<file path="src/rtl/data_out_sel_ctrl_pkg.sv">
// ============================================================================
// data_out_sel_ctrl_pkg : mode encodings, FSM states, frame-length helper
// Revision 1.0
// ============================================================================
`default_nettype none

package data_out_sel_ctrl_pkg;

  localparam logic [1:0] MODE_POWER = 2'd0;
  localparam logic [1:0] MODE_RL    = 2'd1;
  localparam logic [1:0] MODE_IQUV  = 2'd2;
  localparam logic [1:0] MODE_TEST  = 2'd3;

  typedef enum logic [1:0] {
    ST_SYNC     = 2'd0,
    ST_RUN      = 2'd1,
    ST_WAIT_EOF = 2'd2,
    ST_GAP      = 2'd3
  } state_e;

  // Index of the final word of a frame in the given mode, zero-extended to 32 bits.
  function automatic logic [31:0] last_word(input logic [1:0] mode, input int unsigned bw);
    logic [31:0] one;
    one = 32'd1;
    case (mode)
      MODE_POWER: return (one << (bw + 32'd2)) - 32'd1;
      MODE_IQUV:  return (one << (bw + 32'd4)) - 32'd1;
      default:    return (one << (bw + 32'd3)) - 32'd1;
    endcase
  endfunction

endpackage

`default_nettype wire

</file>
<file path="src/rtl/data_out_sel_ctrl_if.sv">
// ============================================================================
// data_out_sel_ctrl_if : host request, mux feedback and control outputs
// Revision 1.0
// ============================================================================
`default_nettype none

interface data_out_sel_ctrl_if #(
  parameter int BITWIDTH = 7
);
  logic [1:0]          mode_req;
  logic                mode_req_valid;
  logic                en_sync_in;
  logic [BITWIDTH+3:0] cnt_sync_in;
  logic [1:0]          sel;
  logic                out_enable;
  logic                busy;
  logic                mode_ack;
  logic                timeout_err;
  logic [15:0]         frame_cnt;

  modport master (
    output mode_req, mode_req_valid, en_sync_in, cnt_sync_in,
    input  sel, out_enable, busy, mode_ack, timeout_err, frame_cnt
  );

  modport slave (
    input  mode_req, mode_req_valid, en_sync_in, cnt_sync_in,
    output sel, out_enable, busy, mode_ack, timeout_err, frame_cnt
  );
endinterface

`default_nettype wire

</file>
<file path="src/rtl/data_out_sel_ctrl_sat_timer.sv">
// ============================================================================
// data_out_sel_ctrl_sat_timer : loadable down-counter saturating at zero
// Revision 1.0
// ============================================================================
`default_nettype none

module data_out_sel_ctrl_sat_timer #(
  parameter int WIDTH = 16
) (
  input  wire logic             clk,
  input  wire logic             rst_n,
  input  wire logic             load_i,
  input  wire logic [WIDTH-1:0] load_val_i,
  input  wire logic             dec_i,
  output logic                  done_o
);

  logic [WIDTH-1:0] cnt_q;

  always_ff @(posedge clk) begin
    if (!rst_n) begin
      cnt_q <= '0;
    end else if (load_i) begin
      cnt_q <= load_val_i;
    end else if (dec_i && (cnt_q != '0)) begin
      cnt_q <= cnt_q - 1'b1;
    end
  end

  assign done_o = (cnt_q == '0);

endmodule

`default_nettype wire

</file>
<file path="src/rtl/data_out_sel_ctrl.sv">
// ============================================================================
// data_out_sel_ctrl : frame-aligned output-mode switching for the Power/RL/IQUV mux
// Revision 1.0
// ============================================================================
`default_nettype none

module data_out_sel_ctrl
  import data_out_sel_ctrl_pkg::*;
#(
  parameter int BITWIDTH   = 7,
  parameter int GAP_CYCLES = 4,
  parameter int TIMEOUT    = 65535
) (
  input  wire logic          clk,
  input  wire logic          rst_n,
  data_out_sel_ctrl_if.slave bus
);

  // Timers are loaded with N-1 so that done coincides with the N-th counted edge.
  localparam int TW = (TIMEOUT > 1) ? $clog2(TIMEOUT) : 1;
  localparam int GW = (GAP_CYCLES > 1) ? $clog2(GAP_CYCLES) : 1;
  localparam logic [TW-1:0] TMO_LOAD = TW'(TIMEOUT - 1);
  localparam logic [GW-1:0] GAP_LOAD = GW'(GAP_CYCLES - 1);

  state_e      state_q, state_d;
  logic [1:0]  sel_q, sel_d;
  logic [1:0]  pmode_q, pmode_d;
  logic        pend_q, pend_d;
  logic        oe_q, oe_d;
  logic        ack_q, ack_d;
  logic        terr_q, terr_d;
  logic        busy_q, busy_d;
  logic        swd_q, swd_d;
  logic [15:0] frame_q, frame_d;

  logic w_eof, w_switch, w_idle, w_tmo_done, w_gap_done;

  assign w_eof  = bus.en_sync_in && (32'(bus.cnt_sync_in) == last_word(sel_q, BITWIDTH));
  assign w_idle = (state_q == ST_WAIT_EOF) && !bus.en_sync_in;

  data_out_sel_ctrl_sat_timer #(.WIDTH(TW)) u_tmo_timer (
    .clk       (clk),
    .rst_n     (rst_n),
    .load_i    (!w_idle),
    .load_val_i(TMO_LOAD),
    .dec_i     (w_idle),
    .done_o    (w_tmo_done)
  );

  data_out_sel_ctrl_sat_timer #(.WIDTH(GW)) u_gap_timer (
    .clk       (clk),
    .rst_n     (rst_n),
    .load_i    (w_switch),
    .load_val_i(GAP_LOAD),
    .dec_i     (state_q == ST_GAP),
    .done_o    (w_gap_done)
  );

  always_comb begin
    state_d  = state_q;
    sel_d    = sel_q;
    pmode_d  = pmode_q;
    pend_d   = pend_q;
    oe_d     = oe_q;
    ack_d    = 1'b0;
    terr_d   = terr_q;
    swd_d    = swd_q;
    frame_d  = frame_q;
    w_switch = 1'b0;

    case (state_q)
      ST_SYNC: begin
        if (w_eof) begin
          state_d = ST_RUN;
          oe_d    = 1'b1;
          frame_d = '0;
          ack_d   = swd_q;
          swd_d   = 1'b0;
        end
      end
      ST_RUN: begin
        if (w_eof) frame_d = frame_q + 16'd1;
        if (pend_q) begin
          if (pmode_q == sel_q) begin
            pend_d = 1'b0;
            ack_d  = 1'b1;
          end else begin
            state_d = ST_WAIT_EOF;
          end
        end
      end
      ST_WAIT_EOF: begin
        if (w_eof) begin
          frame_d  = frame_q + 16'd1;
          w_switch = 1'b1;
        end else if (w_idle && w_tmo_done) begin
          terr_d   = 1'b1;
          w_switch = 1'b1;
        end
      end
      ST_GAP: begin
        if (w_gap_done) state_d = ST_SYNC;
      end
      default: state_d = ST_SYNC;
    endcase

    if (w_switch) begin
      sel_d   = pmode_q;
      pend_d  = 1'b0;
      oe_d    = 1'b0;
      swd_d   = 1'b1;
      state_d = ST_GAP;
    end

    // A strobe always wins over a same-edge clear so no request is dropped.
    if (bus.mode_req_valid) begin
      pend_d  = 1'b1;
      pmode_d = bus.mode_req;
    end

    busy_d = pend_d || (state_d != ST_RUN);
  end

  always_ff @(posedge clk) begin
    if (!rst_n) begin
      state_q <= ST_SYNC;
      sel_q   <= MODE_POWER;
      pmode_q <= MODE_POWER;
      pend_q  <= 1'b0;
      oe_q    <= 1'b0;
      ack_q   <= 1'b0;
      terr_q  <= 1'b0;
      busy_q  <= 1'b1;
      swd_q   <= 1'b0;
      frame_q <= '0;
    end else begin
      state_q <= state_d;
      sel_q   <= sel_d;
      pmode_q <= pmode_d;
      pend_q  <= pend_d;
      oe_q    <= oe_d;
      ack_q   <= ack_d;
      terr_q  <= terr_d;
      busy_q  <= busy_d;
      swd_q   <= swd_d;
      frame_q <= frame_d;
    end
  end

  assign bus.sel         = sel_q;
  assign bus.out_enable  = oe_q;
  assign bus.busy        = busy_q;
  assign bus.mode_ack    = ack_q;
  assign bus.timeout_err = terr_q;
  assign bus.frame_cnt   = frame_q;

endmodule

`default_nettype wire

</file>
<file path="src/flat_wrapper.sv">
// flat-port wrapper written by rule: the top's interface ports become plain ports
module data_out_sel_ctrl_flat import data_out_sel_ctrl_pkg::*;
#(
  parameter int BITWIDTH   = 7,
  parameter int GAP_CYCLES = 4,
  parameter int TIMEOUT    = 65535
)
  (clk, rst_n, bus_mode_req, bus_mode_req_valid, bus_en_sync_in, bus_cnt_sync_in, bus_sel, bus_out_enable, bus_busy, bus_mode_ack, bus_timeout_err, bus_frame_cnt);
  data_out_sel_ctrl_if #(.BITWIDTH(BITWIDTH)) bus_i ();
  input  wire logic clk;
  input  wire logic rst_n;
  input wire logic [$bits(bus_i.mode_req)-1:0] bus_mode_req;
  input wire logic [$bits(bus_i.mode_req_valid)-1:0] bus_mode_req_valid;
  input wire logic [$bits(bus_i.en_sync_in)-1:0] bus_en_sync_in;
  input wire logic [$bits(bus_i.cnt_sync_in)-1:0] bus_cnt_sync_in;
  output wire logic [$bits(bus_i.sel)-1:0] bus_sel;
  output wire logic [$bits(bus_i.out_enable)-1:0] bus_out_enable;
  output wire logic [$bits(bus_i.busy)-1:0] bus_busy;
  output wire logic [$bits(bus_i.mode_ack)-1:0] bus_mode_ack;
  output wire logic [$bits(bus_i.timeout_err)-1:0] bus_timeout_err;
  output wire logic [$bits(bus_i.frame_cnt)-1:0] bus_frame_cnt;
  assign bus_i.mode_req = bus_mode_req;
  assign bus_i.mode_req_valid = bus_mode_req_valid;
  assign bus_i.en_sync_in = bus_en_sync_in;
  assign bus_i.cnt_sync_in = bus_cnt_sync_in;
  assign bus_sel = bus_i.sel;
  assign bus_out_enable = bus_i.out_enable;
  assign bus_busy = bus_i.busy;
  assign bus_mode_ack = bus_i.mode_ack;
  assign bus_timeout_err = bus_i.timeout_err;
  assign bus_frame_cnt = bus_i.frame_cnt;
  data_out_sel_ctrl #(.BITWIDTH(BITWIDTH), .GAP_CYCLES(GAP_CYCLES), .TIMEOUT(TIMEOUT)) u_core (.clk(clk), .rst_n(rst_n), .bus(bus_i));
endmodule
</file>
<file path="config.mk">
export PLATFORM = asap7
export DESIGN_NAME = data_out_sel_ctrl_flat
export DESIGN_NICKNAME = d
export VERILOG_FILES = /design/src/rtl/data_out_sel_ctrl_pkg.sv /design/src/rtl/data_out_sel_ctrl_if.sv /design/src/rtl/data_out_sel_ctrl_sat_timer.sv /design/src/rtl/data_out_sel_ctrl.sv /design/src/flat_wrapper.sv
export SDC_FILE = /design/constraint.sdc
export NUM_CORES = 1
export LEC_CHECK = 0
export BUFFER_PORTS_ARGS = -buffer_cell BUFx2_ASAP7_75t_R
export CAP_MARGIN = 20
export CORE_MARGIN = 1
export CORE_UTILIZATION = 60
export CORNER = BC
export CTS_CLUSTER_SIZE = 28
export DETAILED_ROUTE_END_ITERATION = 12
export PLACE_DENSITY = 0.84
export SETUP_SLACK_MARGIN = 40.0
export SLEW_MARGIN = 15
export SYNTH_ARGS = -nofsm -noshare
export SYNTH_HDL_FRONTEND = slang
export SYNTH_SLANG_ARGS = --single-unit
</file>
<file path="constraint.sdc">
# times in ps, capacitances in fF
create_clock -name clk -period 470 [get_ports clk]
set_input_delay 47 -clock clk [delete_from_list [all_inputs] [get_ports clk]]
set_output_delay 47 -clock clk [all_outputs]
set_load 1 [all_outputs]
</file>
==> summary by stage <==
Final layout
The total inserted antenna cells is 0. The fraction of layout instances using a drive strength above 1 is approximately 37%. The area taken by flip-flops and latches is 13.41 µm². In the final layout, the multi-input gates occupy around 20 µm². The number of nets in the layout is around 340. Fill cells in the final layout number around 320. The layout overhead on the synthesized area is 10.26%.

Yosys
Yosys attributes the largest share of cell area to DFFHQNx1_ASAP7_75t_R 37%, OA21x2_ASAP7_75t_R 7.9%, AND3x1_ASAP7_75t_R 4.8%. The most used flip-flop cell after synthesis is DFFHQNx1_ASAP7_75t_R. The largest total area in the synthesized netlist belongs to DFFHQNx1_ASAP7_75t_R.

After synthesis, the netlist uses 35 different library cells. The fraction of synthesized cell area taken by the top area cell type is 37.01%. The flip-flop and latch count after synthesis is 46. The average instance in the mapped netlist occupies 0.1259 µm². The sequential share of the synthesized area is 37.01%. Counting every instance in the synthesized netlist gives roughly 290.

Summing every instance area after synthesis gives roughly 36 µm². The most repeated cell in the gate-level netlist after synthesis is DFFHQNx1_ASAP7_75t_R. After synthesis, the most frequently instantiated cells are 46 x DFFHQNx1_ASAP7_75t_R, 34 x INVx1_ASAP7_75t_R, 28 x OA21x2_ASAP7_75t_R.

The share of flip-flops with an asynchronous set or reset is 0%. The net count after synthesis is 305. The yosys synthesis warning count is 1.

Clock tree
The total clock sinks is 46. The count of instances resized after the clock tree is built is 0. TritonCTS built the clock tree. Post-CTS timing repair inserted 0 buffers for setup. After clock tree synthesis, the clock-pin slew on the worst setup and hold paths is between 20 and 30 ps. The CTS buffer count is 5. The maximum clock path buffer count is 2. The H-tree depth is 2. For the worst-skew pair, the clock arrives at the later sink with an insertion delay of 40 ps. The cell at the root of the clock tree is BUFx2_ASAP7_75t_R.

The count of hold-fix buffers inserted at cts is 0.

Worst setup path
The delay contributed by the slowest stage of the critical path is 65 ps. The worst register-to-register path ends at u_core.bus.frame_cnt[5]. Of all nets on the critical path, the largest fanout is 15. The start point of the critical path is u_core.state_q[0]. The critical path goes through NAND2x1, AND5x1, AND5x1, AO21x1. For the worst setup path, the data arrival time is 264 ps.

The worst setup path is captured at a flop. The kind of cell with the highest combined delay along the critical path is simple AND/OR/NAND/NOR gates. The data required time of the worst path is just over 500 ps.

The dominant cell type by count on the critical path is AND5x1_ASAP7_75t_R. The critical path is of the flop to flop type. The startpoint identified for the worst register-to-register timing path is u_core.state_q[0]. The slowest stage of the critical path belongs to the cell DFFHQNx1_ASAP7_75t_R.

The number of cells on the worst reg-to-reg path is 4. STA classifies the critical path startpoint as a flop. The capturing element of the worst setup path is u_core.bus.frame_cnt[5]. Setup slack on the worst reg-to-reg path comes out at between 200 and 250 ps. Together, buffers and inverters on the worst path number 0. The number of stages on the worst setup path is 4.

Die
Measured along the y axis, the die boundary spans just under 10 µm. The cell row count is 28. In this run the standard cell core region covers between 50 and 60 µm². The number of primary I/O pins is 39. Once the floorplan was initialized, standard cells occupied 62.09% of the core.

In this run the horizontal extent of the chip is between 9 and 10 µm. The area of the die is approximately 95 µm².

Power and ir drop
The worst IR drop on VDD is 1534 µV. The static leakage is roughly 25 nW. The power density relative to cell area is between 5000 and 6000 mW/mm². The design draws 0.2356 mW.

Min path
The tightest min-delay check is of the input port to flop type.

STA
The total count of hold-check failures in the final report is 0. In this run the tightest slew margin relative to its limit is approximately 60%. The max-slew violation count is 0. For the final routed database, the setup TNS stands at 0 ps. Setup repair after global routing left no endpoint under its margin. The final critical path takes up about half of the cycle. For the pin with the worst max-slew slack, the measured transition is roughly 130 ps.

The number of failing setup endpoints in the final timing report is 0. For the final database, setup skew stands at roughly 3.6 ps. Derived from the worst setup path, the maximum achievable clock frequency is around 4.3 GHz. Counting I/O delays and the setup requirement, the final critical path takes roughly 230 ps.

Placed design
Once detailed placement completed, the half-perimeter wirelength came to 457.9 µm. The weighted congestion at the end of routability-driven global placement is 0.5484. The quantity of I/O buffers inserted on ports is 38.

Global route
Entering global routing, the biggest net connects 53 pins. The first global-routing pass estimated 1045 µm of wire. Summed over all layers, the global routing overflow is 0. The via count of the first global-routing pass is about 2,500. Across every metal layer, demand over resource in global routing totals under 10%.

Routing
After detailed routing, the average wire length per cell comes to 1.660 µm. The via density per instance is 7.299. Wires add up to between 600 and 700 µm. The DRC violation count after routing is 0.

Once detail routing completed, the nets flagged for antenna violations numbered 0. The number of vias in the routed layout is around 2,700. The detailed router finished its first iteration with 82 violations.

The detailed-routing iteration count for the pre-antenna-repair pass is 2.

Flow run
The number of maximum-capacitance violations is 0.

Status
The run finished with clean final reports.
==> layout make-up <==
type,instances,area share (%)
multi-input combinational,192,50.13
sequential,46,33.56
timing repair buffer,38,6.932
inverter,36,4.086
tap,56,4.086
clock buffer,6,1.204
==> registers in the layout, indices dropped and copies added, names as in the netlist <==
signal and flops:
u_core.pend_q 1, u_core.bus.busy 1, u_core.u_gap_timer.cnt_q 2, u_core.u_tmo_timer.cnt_q 16, u_core.bus.out_enable 1, u_core.bus.sel 2
u_core.pmode_q 2, u_core.swd_q 1, u_core.state_q 2, u_core.bus.frame_cnt 16, u_core.bus.timeout_err 1, u_core.bus.mode_ack 1
==> placed cells by master, fill, tap and decap left out, types with 4 or more instances in the layout <==
master / instances
OR3x1_ASAP7_75t_R: 6
XNOR2x2_ASAP7_75t_R: 8
OA211x2_ASAP7_75t_R: 5
NOR2x1_ASAP7_75t_R: 13
AOI21x1_ASAP7_75t_R: 7
DFFHQNx1_ASAP7_75t_R: 46
AND2x2_ASAP7_75t_R: 16
AND3x1_ASAP7_75t_R: 20
AND5x1_ASAP7_75t_R: 7
OA21x2_ASAP7_75t_R: 28
OR5x1_ASAP7_75t_R: 4
AO21x1_ASAP7_75t_R: 18
INVx1_ASAP7_75t_R: 34
NAND2x1_ASAP7_75t_R: 11
BUFx2_ASAP7_75t_R: 43
AO32x1_ASAP7_75t_R: 7
AND4x1_ASAP7_75t_R: 17
OR2x2_ASAP7_75t_R: 4
==> layer usage <==
metal  up-vias  global-route usage [%]  part of all wire, %  wire (µm)
M1        1087                       -                    -          -
M2        1467                   17.30                   40        248
M3         142                   16.63                   50        308
M4          34                   2.765                  7.2         45
M5           0                   2.227                  3.1         19
M6           0                       0                    0          0
M7           -                       0                    0          0
==> stage by stage <==
step | utilization, % | hold slack (ps) | cell area (µm²) | std cells | setup WS [ps]
finish | 68.46 | 21.06 | 39.96 | 374 | 239.3
floorplan | - | 38.86 | 36.25 | 288 | 268.8
global placement | 67.63 | 40.20 | 39.48 | 368 | 241.5
global route | 68.46 | 19.93 | 39.96 | 374 | 232.1
CTS | 68.46 | 21.23 | 39.96 | 374 | 240.9
detailed placement | 67.63 | 40.48 | 39.48 | 368 | 241.5
==> logic make-up (layout without fill, tap and decap cells) <==
kind of cell              Yosys count  in the layout  synth area share [%]
AOI/OAI and AO/OA                  76             76                 23.17
and+or+nand+nor                   107            107                 28.12
xor gates and xnor gates            9              9                 3.982
DFF                                46             46                 37.01
buffers and inverters              50             80                 7.723
==> worst min path at each step <==
stage | from | slack [ps] | cells past startpoint | end
2_1_floorplan | u_core.u_tmo_timer.cnt_q[15] | 39 | 1 | u_core.u_tmo_timer.cnt_q[15]
3_3_place_gp | u_core.u_tmo_timer.cnt_q[15] | 40 | 1 | u_core.u_tmo_timer.cnt_q[15]
3_5_place_dp | u_core.u_tmo_timer.cnt_q[15] | 40 | 1 | u_core.u_tmo_timer.cnt_q[15]
4_1_cts | bus_mode_req_valid | 21 | 2 | u_core.pend_q
5_1_grt | bus_mode_req_valid | 20 | 2 | u_core.pend_q
6_report | bus_mode_req_valid | 21 | 2 | u_core.pend_q
==> report_power, final <==
group	switching (mW)	total [mW]	leakage (nW)	internal (mW)
clock network	0.0448	0.0644	0.304	0.0196
logic	0.00880	0.0198	17.7	0.0110
registers	0.00391	0.151	7.32	0.147
total	0.0575	0.236	25.3	0.178
No activity file was read; power rests on OpenSTA's default activity.
